--- config.mk ---
export PLATFORM = asap7
export DESIGN_NAME = mem_arbiter
export DESIGN_NICKNAME = d
export VERILOG_FILES = /design/src/rtl/mem_arbiter_pkg.sv /design/src/rtl/mem_arbiter_starve_counter.sv /design/src/rtl/mem_arbiter.sv
export SDC_FILE = /design/constraint.sdc
export NUM_CORES = 1
export LEC_CHECK = 0
export ABC_AREA = 1
export ABC_CLOCK_PERIOD_IN_PS = 600
export BUFFER_PORTS_ARGS = -buffer_cell BUFx2_ASAP7_75t_R
export CAP_MARGIN = 20
export CORE_UTILIZATION = 29
export CORNER = WC
export CTS_CLUSTER_SIZE = 12
export DETAILED_ROUTE_END_ITERATION = 8
export MAX_ROUTING_LAYER = M5
export SLEW_MARGIN = 20
export SYNTH_ARGS = -nofsm -noshare
export SYNTH_HDL_FRONTEND = slang
export SYNTH_HIERARCHICAL = 1
export SYNTH_MINIMUM_KEEP_SIZE = 0
export SYNTH_SLANG_ARGS = --single-unit
export TNS_END_PERCENT = 5
--- constraint.sdc ---
# times in ps, capacitances in fF
create_clock -name clk -period 600 [get_ports clk]
set_input_delay 180 -clock clk [delete_from_list [all_inputs] [get_ports clk]]
set_output_delay 180 -clock clk [all_outputs]
set_load 10 [all_outputs]
--- src/rtl/mem_arbiter_pkg.sv ---
// Shared definitions for the I/D memory arbiter: FSM encoding, starvation
// limit default and starve-counter width helper.
package mem_arbiter_pkg;

    typedef enum logic [2:0] {
        ST_IDLE   = 3'd0,
        ST_BUSY_I = 3'd1,
        ST_BUSY_D = 3'd2,
        ST_RESP_I = 3'd3,
        ST_RESP_D = 3'd4
    } arb_state_t;

    localparam int STARVE_LIMIT_DEFAULT = 4;

    // Width able to hold 0..limit; never narrower than one bit.
    function automatic int starve_cnt_w(input int limit);
        return (limit < 2) ? 1 : $clog2(limit + 1);
    endfunction

endpackage

--- src/rtl/mem_arbiter_starve_counter.sv ---
// Saturating counter of consecutive D grants taken while the I side waits.
module mem_arbiter_starve_counter
    import mem_arbiter_pkg::*;
#(
    parameter int LIMIT = STARVE_LIMIT_DEFAULT,
    parameter int CNT_W = starve_cnt_w(LIMIT)
) (
    input  logic clk,
    input  logic rst,
    input  logic i_inc,
    input  logic i_clr,
    output logic o_sat
);

    localparam logic [CNT_W-1:0] LIMIT_V = CNT_W'(LIMIT);

    logic [CNT_W-1:0] r_count;
    logic             w_sat;

    assign w_sat = (r_count == LIMIT_V);
    assign o_sat = w_sat;

    // Clear wins over increment; increment stops at the limit.
    always_ff @(posedge clk) begin
        if (rst) begin
            r_count <= '0;
        end else if (i_clr) begin
            r_count <= '0;
        end else if (i_inc && !w_sat) begin
            r_count <= r_count + CNT_W'(1);
        end
    end

endmodule

--- src/rtl/mem_arbiter.sv ---
// Two-requester (ICache refill / DCache) arbiter onto a single external memory
// port, with D priority bounded by a starvation limit and I-response cancel.
module mem_arbiter
    import mem_arbiter_pkg::*;
#(
    parameter int ADDR_W       = 32,
    parameter int DATA_W       = 32,
    parameter int STARVE_LIMIT = STARVE_LIMIT_DEFAULT
) (
    input  logic              clk,
    input  logic              rst,
    input  logic              i_req,
    input  logic [ADDR_W-1:0] i_addr,
    input  logic              i_flush,
    output logic              i_ack,
    output logic [DATA_W-1:0] i_rdata,
    input  logic              d_req,
    input  logic              d_we,
    input  logic [ADDR_W-1:0] d_addr,
    input  logic [DATA_W-1:0] d_wdata,
    output logic              d_ack,
    output logic [DATA_W-1:0] d_rdata,
    output logic              mem_req,
    output logic              mem_we,
    output logic [ADDR_W-1:0] mem_addr,
    output logic [DATA_W-1:0] mem_wdata,
    input  logic              mem_ack,
    input  logic [DATA_W-1:0] mem_rdata
);

    arb_state_t        r_state;
    logic              r_i_ack;
    logic              r_d_ack;
    logic              r_mem_req;
    logic              r_mem_we;
    logic              r_cancel;
    logic [ADDR_W-1:0] r_addr;
    logic [DATA_W-1:0] r_wdata;
    logic [DATA_W-1:0] r_i_rdata;
    logic [DATA_W-1:0] r_d_rdata;

    logic w_idle;
    logic w_starved;
    logic w_grant_d;
    logic w_grant_i;
    logic w_i_cancel;

    assign w_idle     = (r_state == ST_IDLE);
    assign w_grant_d  = w_idle && d_req && !(i_req && w_starved);
    assign w_grant_i  = w_idle && i_req && !w_grant_d;
    assign w_i_cancel = r_cancel || i_flush;

    mem_arbiter_starve_counter #(
        .LIMIT (STARVE_LIMIT)
    ) u_starve (
        .clk   (clk),
        .rst   (rst),
        .i_inc (w_grant_d && i_req),
        .i_clr (w_grant_i),
        .o_sat (w_starved)
    );

    // Arbitration FSM; every output is a register updated here.
    always_ff @(posedge clk) begin
        if (rst) begin
            r_state   <= ST_IDLE;
            r_i_ack   <= 1'b0;
            r_d_ack   <= 1'b0;
            r_mem_req <= 1'b0;
            r_mem_we  <= 1'b0;
            r_cancel  <= 1'b0;
            r_addr    <= '0;
            r_wdata   <= '0;
            r_i_rdata <= '0;
            r_d_rdata <= '0;
        end else begin
            case (r_state)
                ST_IDLE: begin
                    r_cancel <= 1'b0;
                    r_i_ack  <= 1'b0;
                    r_d_ack  <= 1'b0;
                    if (w_grant_d) begin
                        r_state   <= ST_BUSY_D;
                        r_mem_req <= 1'b1;
                        r_mem_we  <= d_we;
                        r_addr    <= d_addr;
                        r_wdata   <= d_wdata;
                    end else if (w_grant_i) begin
                        r_state   <= ST_BUSY_I;
                        r_mem_req <= 1'b1;
                        r_mem_we  <= 1'b0;
                        r_addr    <= i_addr;
                        r_wdata   <= '0;
                    end else begin
                        r_mem_req <= 1'b0;
                        r_mem_we  <= 1'b0;
                    end
                end
                ST_BUSY_I: begin
                    r_cancel <= w_i_cancel;
                    if (mem_ack) begin
                        r_state   <= ST_RESP_I;
                        r_mem_req <= 1'b0;
                        r_mem_we  <= 1'b0;
                        r_i_ack   <= !w_i_cancel;
                        // A cancelled refill leaves the previous I data visible.
                        if (!w_i_cancel) begin
                            r_i_rdata <= mem_rdata;
                        end
                    end
                end
                ST_BUSY_D: begin
                    if (mem_ack) begin
                        r_state   <= ST_RESP_D;
                        r_mem_req <= 1'b0;
                        r_mem_we  <= 1'b0;
                        r_d_ack   <= 1'b1;
                        r_d_rdata <= mem_rdata;
                    end
                end
                ST_RESP_I: begin
                    r_state  <= ST_IDLE;
                    r_i_ack  <= 1'b0;
                    r_cancel <= 1'b0;
                end
                ST_RESP_D: begin
                    r_state  <= ST_IDLE;
                    r_d_ack  <= 1'b0;
                    r_cancel <= 1'b0;
                end
                default: begin
                    r_state   <= ST_IDLE;
                    r_i_ack   <= 1'b0;
                    r_d_ack   <= 1'b0;
                    r_mem_req <= 1'b0;
                    r_mem_we  <= 1'b0;
                    r_cancel  <= 1'b0;
                end
            endcase
        end
    end

    assign i_ack     = r_i_ack;
    assign d_ack     = r_d_ack;
    assign i_rdata   = r_i_rdata;
    assign d_rdata   = r_d_rdata;
    assign mem_req   = r_mem_req;
    assign mem_we    = r_mem_we;
    assign mem_addr  = r_addr;
    assign mem_wdata = r_wdata;

endmodule
==> reports/results.tsv, run 1 <==
metric	value	unit
cts.clk_slew.worst_paths	23	ps
power.density	9210	nW/um2
synthCells	782	
wirelength	2270	um
max_freq	2080	MHz
gp_congestion	0.598	
drive_gt1_frac	0.449	
cp_num_cells	2	
syn_area	99.1	um2
ys_top_cells_by_count	INVx1 (140), DFFHQNx1 (139), OAI21x1 (104)	
die_w	20.5	um
clockRootBuffer	BUFx4	
ff_latch_area	40.5	um2
p_leak	1620	nW
hold_path_class	reg2reg	
worstPathArrival	300	ps
cp_max_fo	2	
wl_per_cell	1.92	um
yosys_warnings	33	
r2r_cells	7	
ant_nets	0	
timing.rr.end	mem_addr[11]	
multiInputGateArea	46.8	um2
cts_made_buffers	17	
grt_overflow	0	
drc	0	
diodes	0	
initial_core_util	0.293	
ctsLongestPathBuffers	2	
grt_max_degree	59	
wl_m4	353	um
vias	7035	
cts.repair.resized	0	
combinationalPowerShare	0.494	
grt_usage	0.0875	
io_buffer_count	266	
r2r-start	u_starve/r_count[0]	
viasPerCell	5.97	
dpl_worst_slack	85.7	ps
cts_tree	done	
worstSetupPathType	reg2out	
clk_latency	123	ps
p_int	633	uW
cap_violations	0	
drtIter0Drc	79	
relSlewSlack	0.455	
crit_buf_inv	2	
cp-start-kind	flip-flop	
path_delay_family	buffers and inverters	
synth.area.top_cells	DFFHQNx1 (41%), OAI21x1 (12%), AOI21x1 (12%), OA21x2 (6.7%), INVx1 (6.2%)	
final-hold-violation-count	0	
regToRegSetupSlack	124	ps
finalMaxSlewViolations	0	
period_share	0.800	
cp-startpoint	mem_wdata[14]	
skew	8.10	ps
clkPwrFrac	0.206	
peakVddDrop	3.16	mV
syn_area_per_cell	0.127	um2
row_count	68	
crit_chain	INVx1 > BUFx2	
ios	267	
core_area	338	um2
seqPwrFrac	0.300	
rsz0062_at_grt	false	
grt_pass1_vias	6934	
critPathCapture	mem_wdata[14]	
grt_pass1_wl	3560	um
cts_sinks	139	
hpwlAfterDp	1760	um
cpPeakStageDelay	87	ps
yosysTopAreaCellShare	0.409	
cp_slowest_cell	DFFHQNx1	
finalCriticalPeriod	480	ps
setup_viol	0	
power.total	1.15	mW
synthesis.nets	917	
wl_m3	857	um
drt-m2-wl	960	um
async_flop_share	0	
max_slew.worst_pin.slew	175	ps
drt_first_pass_iters	4	
synth_top_area_cell	DFFHQNx1	
ys.flop_type	DFFHQNx1	
cts_setup_buffers	0	
fillers	1715	
ys_ff_latch	139	
tns	0	ps
power_switching	519	uW
die_area	420	um2
status	finished clean	
yosysSeqAreaShare	0.409	
fin_hold_ws	77.3	ps
fin_util	0.371	
synth.distinct_cells	25	
areaGrowthSynthToFinish	26.4	%
switching_share	0.450	
h-tree-depth	4	
worst_slack	120	ps
dieHeight	20.5	um
critPathRequiredTime	420	ps
nNetsFinal	1166	
hold_buffers	0	
yosysMostFrequentCell	INVx1	
end_kind	primary output	
## worst min-delay path by stage
stage / startpoint / to / slack (ps) / depth (start not counted)
final: d_rdata[24] / d_rdata[24] / 77 / 1
after global routing: d_addr[13] / mem_addr[13] / 79 / 3
after CTS: d_rdata[24] / d_rdata[24] / 79 / 1
after detailed placement: d_rdata[24] / d_rdata[24] / 78 / 1
after global placement: d_rdata[24] / d_rdata[24] / 77 / 1
after floorplan: d_rdata[23] / d_rdata[23] / 76 / 1
## layout by cell type (no fill, tap or decap), types with 4 or more instances in the layout
cell and n:
AND2x2 67, AND3x1 4, AOI21x1 103, BUFx10 20
BUFx2 275, BUFx3 4, BUFx6f 8, DFFHQNx1 139
INVx1 140, INVx2 4, INVx3 4, NAND2x1 8
NOR2x1 69, NOR2x2 4, OA21x2 65, OAI21x1 104
## metrics by stage
stage          area (um2)  std cells
2_1_floorplan        99.1        782
3_3_place_gp          119       1148
3_5_place_dp          119       1148
4_1_cts               125       1179
5_1_grt               125       1179
6_report              125       1179
## sequential cells by signal, indices dropped and copies added, names as in the netlist
name              cells
i_ack                 1
d_rdata              32
i_rdata              32
mem_wdata            32
mem_addr             32
r_cancel              1
mem_we                1
r_state               3
d_ack                 1
u_starve/r_count      3
mem_req               1
## power groups by stage
stage	Clock, mW	Combinational [mW]	Sequential, mW
finish	0.238	0.571	0.346
global route	0.249	0.597	0.349
CTS	0.243	0.578	0.346
detailed placement	0	0.576	0.354
global placement	0	0.576	0.354
floorplan	0	0.495	0.347
## logic make-up (layout without fill, tap and decap cells)
| kind of cell | after synthesis | after routing | synth area share |
|---|---|---|---|
| AOI/OAI and AO/OA | 276 | 276 | 0.314 |
| DFF | 139 | 139 | 0.409 |
| buffers and inverters | 204 | 465 | 0.119 |
| xor gates and xnor gates | 1 | 1 | 0.00162 |
| and+or+nand+nor | 162 | 162 | 0.156 |
## cell type report
type | count | share of cell area
flip-flops and latches | 139 | 0.323
well taps | 136 | 0.0316
inverters | 147 | 0.0528
repair buffers | 287 | 0.172
multi-input cells | 439 | 0.373
clock buffers | 26 | 0.0428
clock inverters | 5 | 0.00361
## metal layers
metal  global-route usage  share of wire  up-vias
M4                 0.0502           0.16       98
M1                      -              -     2937
M5                 0.0207          0.042        0
M7                      -              0        -
M6                      -              0        0
M2                  0.157           0.42     3588
M3                  0.107           0.38      412
Note: power is estimated with default switching activity, not from simulation.
==> inputs of run 2 (changes only) <==
--- a/config.mk
+++ b/config.mk
@@ -5,8 +5,8 @@
 export SDC_FILE = /design/constraint.sdc
 export NUM_CORES = 1
 export LEC_CHECK = 0
-export ABC_AREA = 1
-export ABC_CLOCK_PERIOD_IN_PS = 600
+export ABC_AREA = 0
+export ABC_CLOCK_PERIOD_IN_PS = 430
 export BUFFER_PORTS_ARGS = -buffer_cell BUFx2_ASAP7_75t_R
 export CAP_MARGIN = 20
 export CORE_UTILIZATION = 29
==> constraint.sdc (replaced) <==
# times in ps, capacitances in fF
create_clock -name clk -period 430 [get_ports clk]
set_input_delay 129 -clock clk [delete_from_list [all_inputs] [get_ports clk]]
set_output_delay 129 -clock clk [all_outputs]
set_load 10 [all_outputs]
==> run 2 against run 1 <==
Against the previous run:
- clock power is 48% higher
- global-route usage is 0.35 points lower
- hold slack worse by 22 ps
- highest routed layer unchanged
==> reports/results.tsv, run 2 <==
metric	value	unit
synthesis.nets	947	
hold_buffers	0	
yosysMostFrequentCell	INVx1	
initial_core_util	0.293	
critPathRequiredTime	301	ps
diodes	0	
syn_area	99.3	um2
ant_nets	0	
worstSetupPathType	reg2out	
die_area	421	um2
ios	267	
cts_tree	done	
synthCells	812	
areaGrowthSynthToFinish	20.1	%
clk_latency	124	ps
rsz0062_at_grt	false	
ys.flop_type	DFFHQNx1	
h-tree-depth	4	
grt_pass1_vias	6695	
fin_util	0.352	
vias	7076	
grt_usage	0.0840	
viasPerCell	6.27	
cts_made_buffers	17	
finalCriticalPeriod	417	ps
ys_top_cells_by_count	INVx1 (144), DFFHQNx1 (139), OA211x2 (100)	
r2r_cells	8	
power.density	12000	nW/um2
max_slew.worst_pin.slew	92.0	ps
drc	0	
relSlewSlack	0.713	
cts_sinks	139	
drtIter0Drc	160	
placed_cell_area	112	um2
fin_area	119	um2
grt_pass1_wl	3440	um
setup_viol	0	
drive_gt1_frac	0.520	
syn_area_per_cell	0.122	um2
ctsLongestPathBuffers	2	
synth.distinct_cells	31	
nNetsFinal	1116	
ys_ff_latch	139	
cap_violations	0	
grt_max_degree	46	
wl_per_cell	2.03	um
row_count	68	
yosys_warnings	33	
drt_first_pass_iters	3	
whs_path_depth	4	
io_buffer_count	266	
worstPathArrival	288	ps
cp_max_fo	2	
async_flop_share	0	
clockRootBuffer	BUFx4	
tns	0	ps
synth.area.top_cells	DFFHQNx1 (41%), OA211x2 (12%), INVx1 (6.3%), NAND2x1 (6.3%), BUFx2 (6.1%)	
yosysTopAreaCellShare	0.408	
die_w	20.5	um
finalMaxSlewViolations	0	
final-hold-violation-count	0	
peakVddDrop	3.38	mV
layout_commonest_cell	BUFx2	
skew	8.63	ps
status	finished clean	
period_share	0.969	
end_kind	primary output	
cts.clk_slew.worst_paths	24	ps
power.total	1.43	mW
max_freq	2400	MHz
grt_overflow	0	
layout_common_cells	BUFx2 (210), INVx1 (143), DFFHQNx1 (139), OA211x2 (100), BUFx3 (79)	
hold_path_class	in2reg	
synth_top_area_cell	DFFHQNx1	
yosysSeqAreaShare	0.408	
core_area	339	um2
cp-start-kind	flip-flop	
p_leak	1630	nW
fillers	1613	
hpwlAfterDp	1690	um
dieHeight	20.5	um
wirelength	2290	um
gp_congestion	0.589	
==> run 2: changes by cell type in the layout (fill, tap and decap cells not counted), moves of 63 or more <==
cell	before	now
OAI21x1	104	0
AOI21x1	103	1
OA211x2	1	100
BUFx3	4	79
BUFx2	275	210
NAND2x1	8	71
NOR2x1	69	6
==> run 2: path summary, 6_finish.rpt <==
path	startpoint	endpoint	slack, ps
max	i_rdata[9]	i_rdata[9]	13
min	d_we	mem_we	55
max reg2reg	u_starve/r_count[2]	mem_addr[15]	18
min reg2reg	mem_we	mem_we	97
==> run 2: what timing repair did <==
item	CTS	global route
setup buffers	0	0
gates resized for setup	5	65
cloned	0	0
endpoints found under the setup margin	5	65
==> run 2: worst max-delay path: stages (launching register included) <==
cell and delay, ps:
DFFHQNx1 76, INVx1 25, BUFx2 62
==> run 2: layout make-up <==
cell class	count	area [um2]	area share
flip-flops and latches	139	40.5	0.340
multi-input cells	375	38.1	0.319
repair buffers	303	24.2	0.203
inverters	145	6.39	0.0535
clock buffers	26	5.82	0.0488
well taps	136	3.97	0.0332
clock inverters	4	0.365	0.00306
==> run 2: stage by stage <==
stage               worst slack (ps)  instances  hold slack (ps)
finish                          13.2       1128             54.9
global route                   0.254       1128             45.9
CTS                            0.441       1128             49.9
detailed placement              5.20       1098             97.1
global placement                9.31       1098             96.8
floorplan                       1.87        812             94.9
==> run 2: logic make-up (layout without fill, tap and decap cells) <==
| kind of cell | count (synthesis) | after routing | share of synthesized area |
|---|---|---|---|
| AOI/OAI and AO/OA | 180 | 180 | 0.207 |
| xor gates and xnor gates | 1 | 1 | 0.00161 |
| buffers and inverters | 298 | 478 | 0.209 |
| DFF | 139 | 139 | 0.408 |
| and+or+nand+nor | 194 | 194 | 0.174 |
==> run 2: layer usage <==
layer | GRT usage | vias up | routed length, um
M7 | - | - | 0
M6 | - | 0 | 0
M5 | 0.0276 | 0 | 145
M4 | 0.0299 | 135 | 252
M3 | 0.112 | 467 | 948
M2 | 0.150 | 3616 | 945
M1 | - | 2858 | -
==> run 2: where the power goes <==
group          total [mW]  internal [mW]  switching [mW]  leakage [nW]
Sequential          0.441          0.408          0.0323           370
Clock               0.352          0.228           0.124           128
Combinational       0.635          0.241           0.393          1130
Total                1.43          0.877           0.549          1630
==> inputs of run 3 (changes only) <==
--- a/config.mk
+++ b/config.mk
@@ -7,7 +7,7 @@
 export LEC_CHECK = 0
 export ABC_AREA = 0
 export ABC_CLOCK_PERIOD_IN_PS = 430
-export BUFFER_PORTS_ARGS = -buffer_cell BUFx2_ASAP7_75t_R
+export BUFFER_PORTS_ARGS = -buffer_cell BUFx4_ASAP7_75t_R
 export CAP_MARGIN = 20
 export CORE_UTILIZATION = 29
 export CORNER = WC
==> run 3 against run 2 <==
Against the previous run:
- critical path depth unchanged
- non-clock buffer count is 1 higher
- largest power group unchanged
- final cell count increased by 0.27%
- first-iteration DRC count fell by 18%
- clock skew fell by 0.21 ps
- total power down 0.90%
- sequential share of layout area down 1.9 points
- sequential power barely moved
- utilization rose by 2.1 points
- critical endpoint is now d_rdata[25]
- setup slack got worse by 0.21 ps
- fmax barely moved
==> reports/results.tsv, run 3 (synthesized netlist as in run 2, its figures left out) <==
metric	value	unit
fillers	1572	
final-hold-violation-count	0	
gp_congestion	0.581	
dpl_worst_slack	3.16	ps
regToRegSetupSlack	19	ps
placed_cell_area	120	um2
rsz0062_at_grt	false	
min_to	i_ack	
row_count	68	
skew	8.42	ps
die_w	20.5	um
cts_made_buffers	17	
areaGrowthSynthToFinish	27.2	%
r2r-start	u_starve/r_count[2]	
grt_pass1_wl	3570	um
vias	7076	
viasPerCell	6.26	
drive_gt1_frac	0.522	
drt-m2-wl	989	um
tns	0	ps
end_kind	primary output	
cp-start-kind	flip-flop	
finalCriticalPeriod	417	ps
grt_pass1_vias	6644	
cts_sinks	139	
relSlewSlack	0.716	
max_slew.worst_pin.slew	90.8	ps
fin_area	126	um2
clk_latency	124	ps
die_area	421	um2
finalMaxSlewViolations	0	
hold_path_class	in2reg	
power.density	11200	nW/um2
hold_buffers	0	
worst_slack	13.0	ps
whs_path_depth	2	
h-tree-depth	4	
critPathRequiredTime	301	ps
io_buffer_count	266	
grt_overflow	0	
drc	0	
ios	267	
ctsLongestPathBuffers	2	
wl_m3	962	um
layout_common_cells	BUFx4 (240), INVx1 (143), DFFHQNx1 (139), OA211x2 (100), NAND2x1 (71)	
ff_latch_area	40.5	um2
multiInputGateArea	38.1	um2
drt_first_pass_iters	4	
grt_usage	0.0883	
cts.clk_slew.worst_paths	26	ps
grt_max_degree	41	
dieHeight	20.5	um
setup_viol	0	
cp_max_fo	2	
r2r_cells	8	
initial_core_util	0.293	
core_area	339	um2
min_from	rst	
wl_per_cell	2.10	um
wl_m4	278	um
worstSetupPathType	reg2out	
timing.rr.end	mem_addr[31]	
status	finished clean	
ant_nets	0	
cp_slowest_cell	DFFHQNx1	
p_leak	1870	nW
clockRootBuffer	BUFx4	
cpPeakStageDelay	88	ps
wirelength	2370	um
crit_chain	INVx1 > BUFx4	
diodes	0	
max_freq	2400	MHz
period_share	0.970	
nNetsFinal	1117	
top_layer_used	M5	
worstPathArrival	288	ps
cts_tree	done	
layout_commonest_cell	BUFx4	
drtIter0Drc	131	
cap_violations	0	
peakVddDrop	3.29	mV
hpwlAfterDp	1760	um
-- run 3: cell types whose count changed in the layout (fill, tap and decap cells not counted), sizes merged --
cell	previous run	this run
CKINVDC	0	2
INV	149	156
BUF	329	323
-- run 3: final cells by class --
cell class | count | area share
clock buffers | 19 | 0.0310
multi-input cells | 375 | 0.301
well taps | 136 | 0.0314
clock inverters | 13 | 0.0136
inverters | 145 | 0.0505
repair buffers | 304 | 0.251
flip-flops and latches | 139 | 0.321
-- run 3: critical path, delay by kind of cell (launching register included) --
kind	cells	cell delay, ps
buffers and inverters	2	74
DFF	1	88
-- run 3: worst max path at each step --
stage                     start                   to  slack (ps)  depth (start not counted)
global route        d_rdata[25]          d_rdata[25]        0.04                          2
finish              d_rdata[25]          d_rdata[25]          13                          2
detailed placement        i_req         mem_addr[16]           3                          6
CTS                 d_rdata[18]          d_rdata[18]           5                          2
global placement          i_req         mem_wdata[1]           6                          6
floorplan                 i_req  u_starve/r_count[2]           2                          7
-- run 3: where the power goes --
group | internal (mW) | switching [mW]
combinational | 0.273 | 0.396
clock | 0.165 | 0.139
sequential | 0.408 | 0.0320
-- run 3: through the flow --
stage / total power, mW / std cells / util / hold slack (ps)
after floorplan: 1.02 / 812 / - / 94.9
after global placement: 1.12 / 1098 / 0.355 / 96.9
after detailed placement: 1.12 / 1098 / 0.355 / 98.6
after CTS: 1.42 / 1130 / 0.371 / 37.1
after global routing: 1.46 / 1131 / 0.373 / 32.3
final: 1.41 / 1131 / 0.373 / 40.1
-- run 3: metal layers --
metal / GRT usage / up-vias
M6: - / 0
M2: 0.159 / 3631
M1: - / 2862
M3: 0.114 / 446
M7: - / -
M4: 0.0368 / 137
M5: 0.0264 / 0
-- run 3: repair_timing --
action                                  in CTS  in global routing
endpoints found under the setup margin       0                 28
gates resized for setup                      0                 27
setup buffers                                0                  1
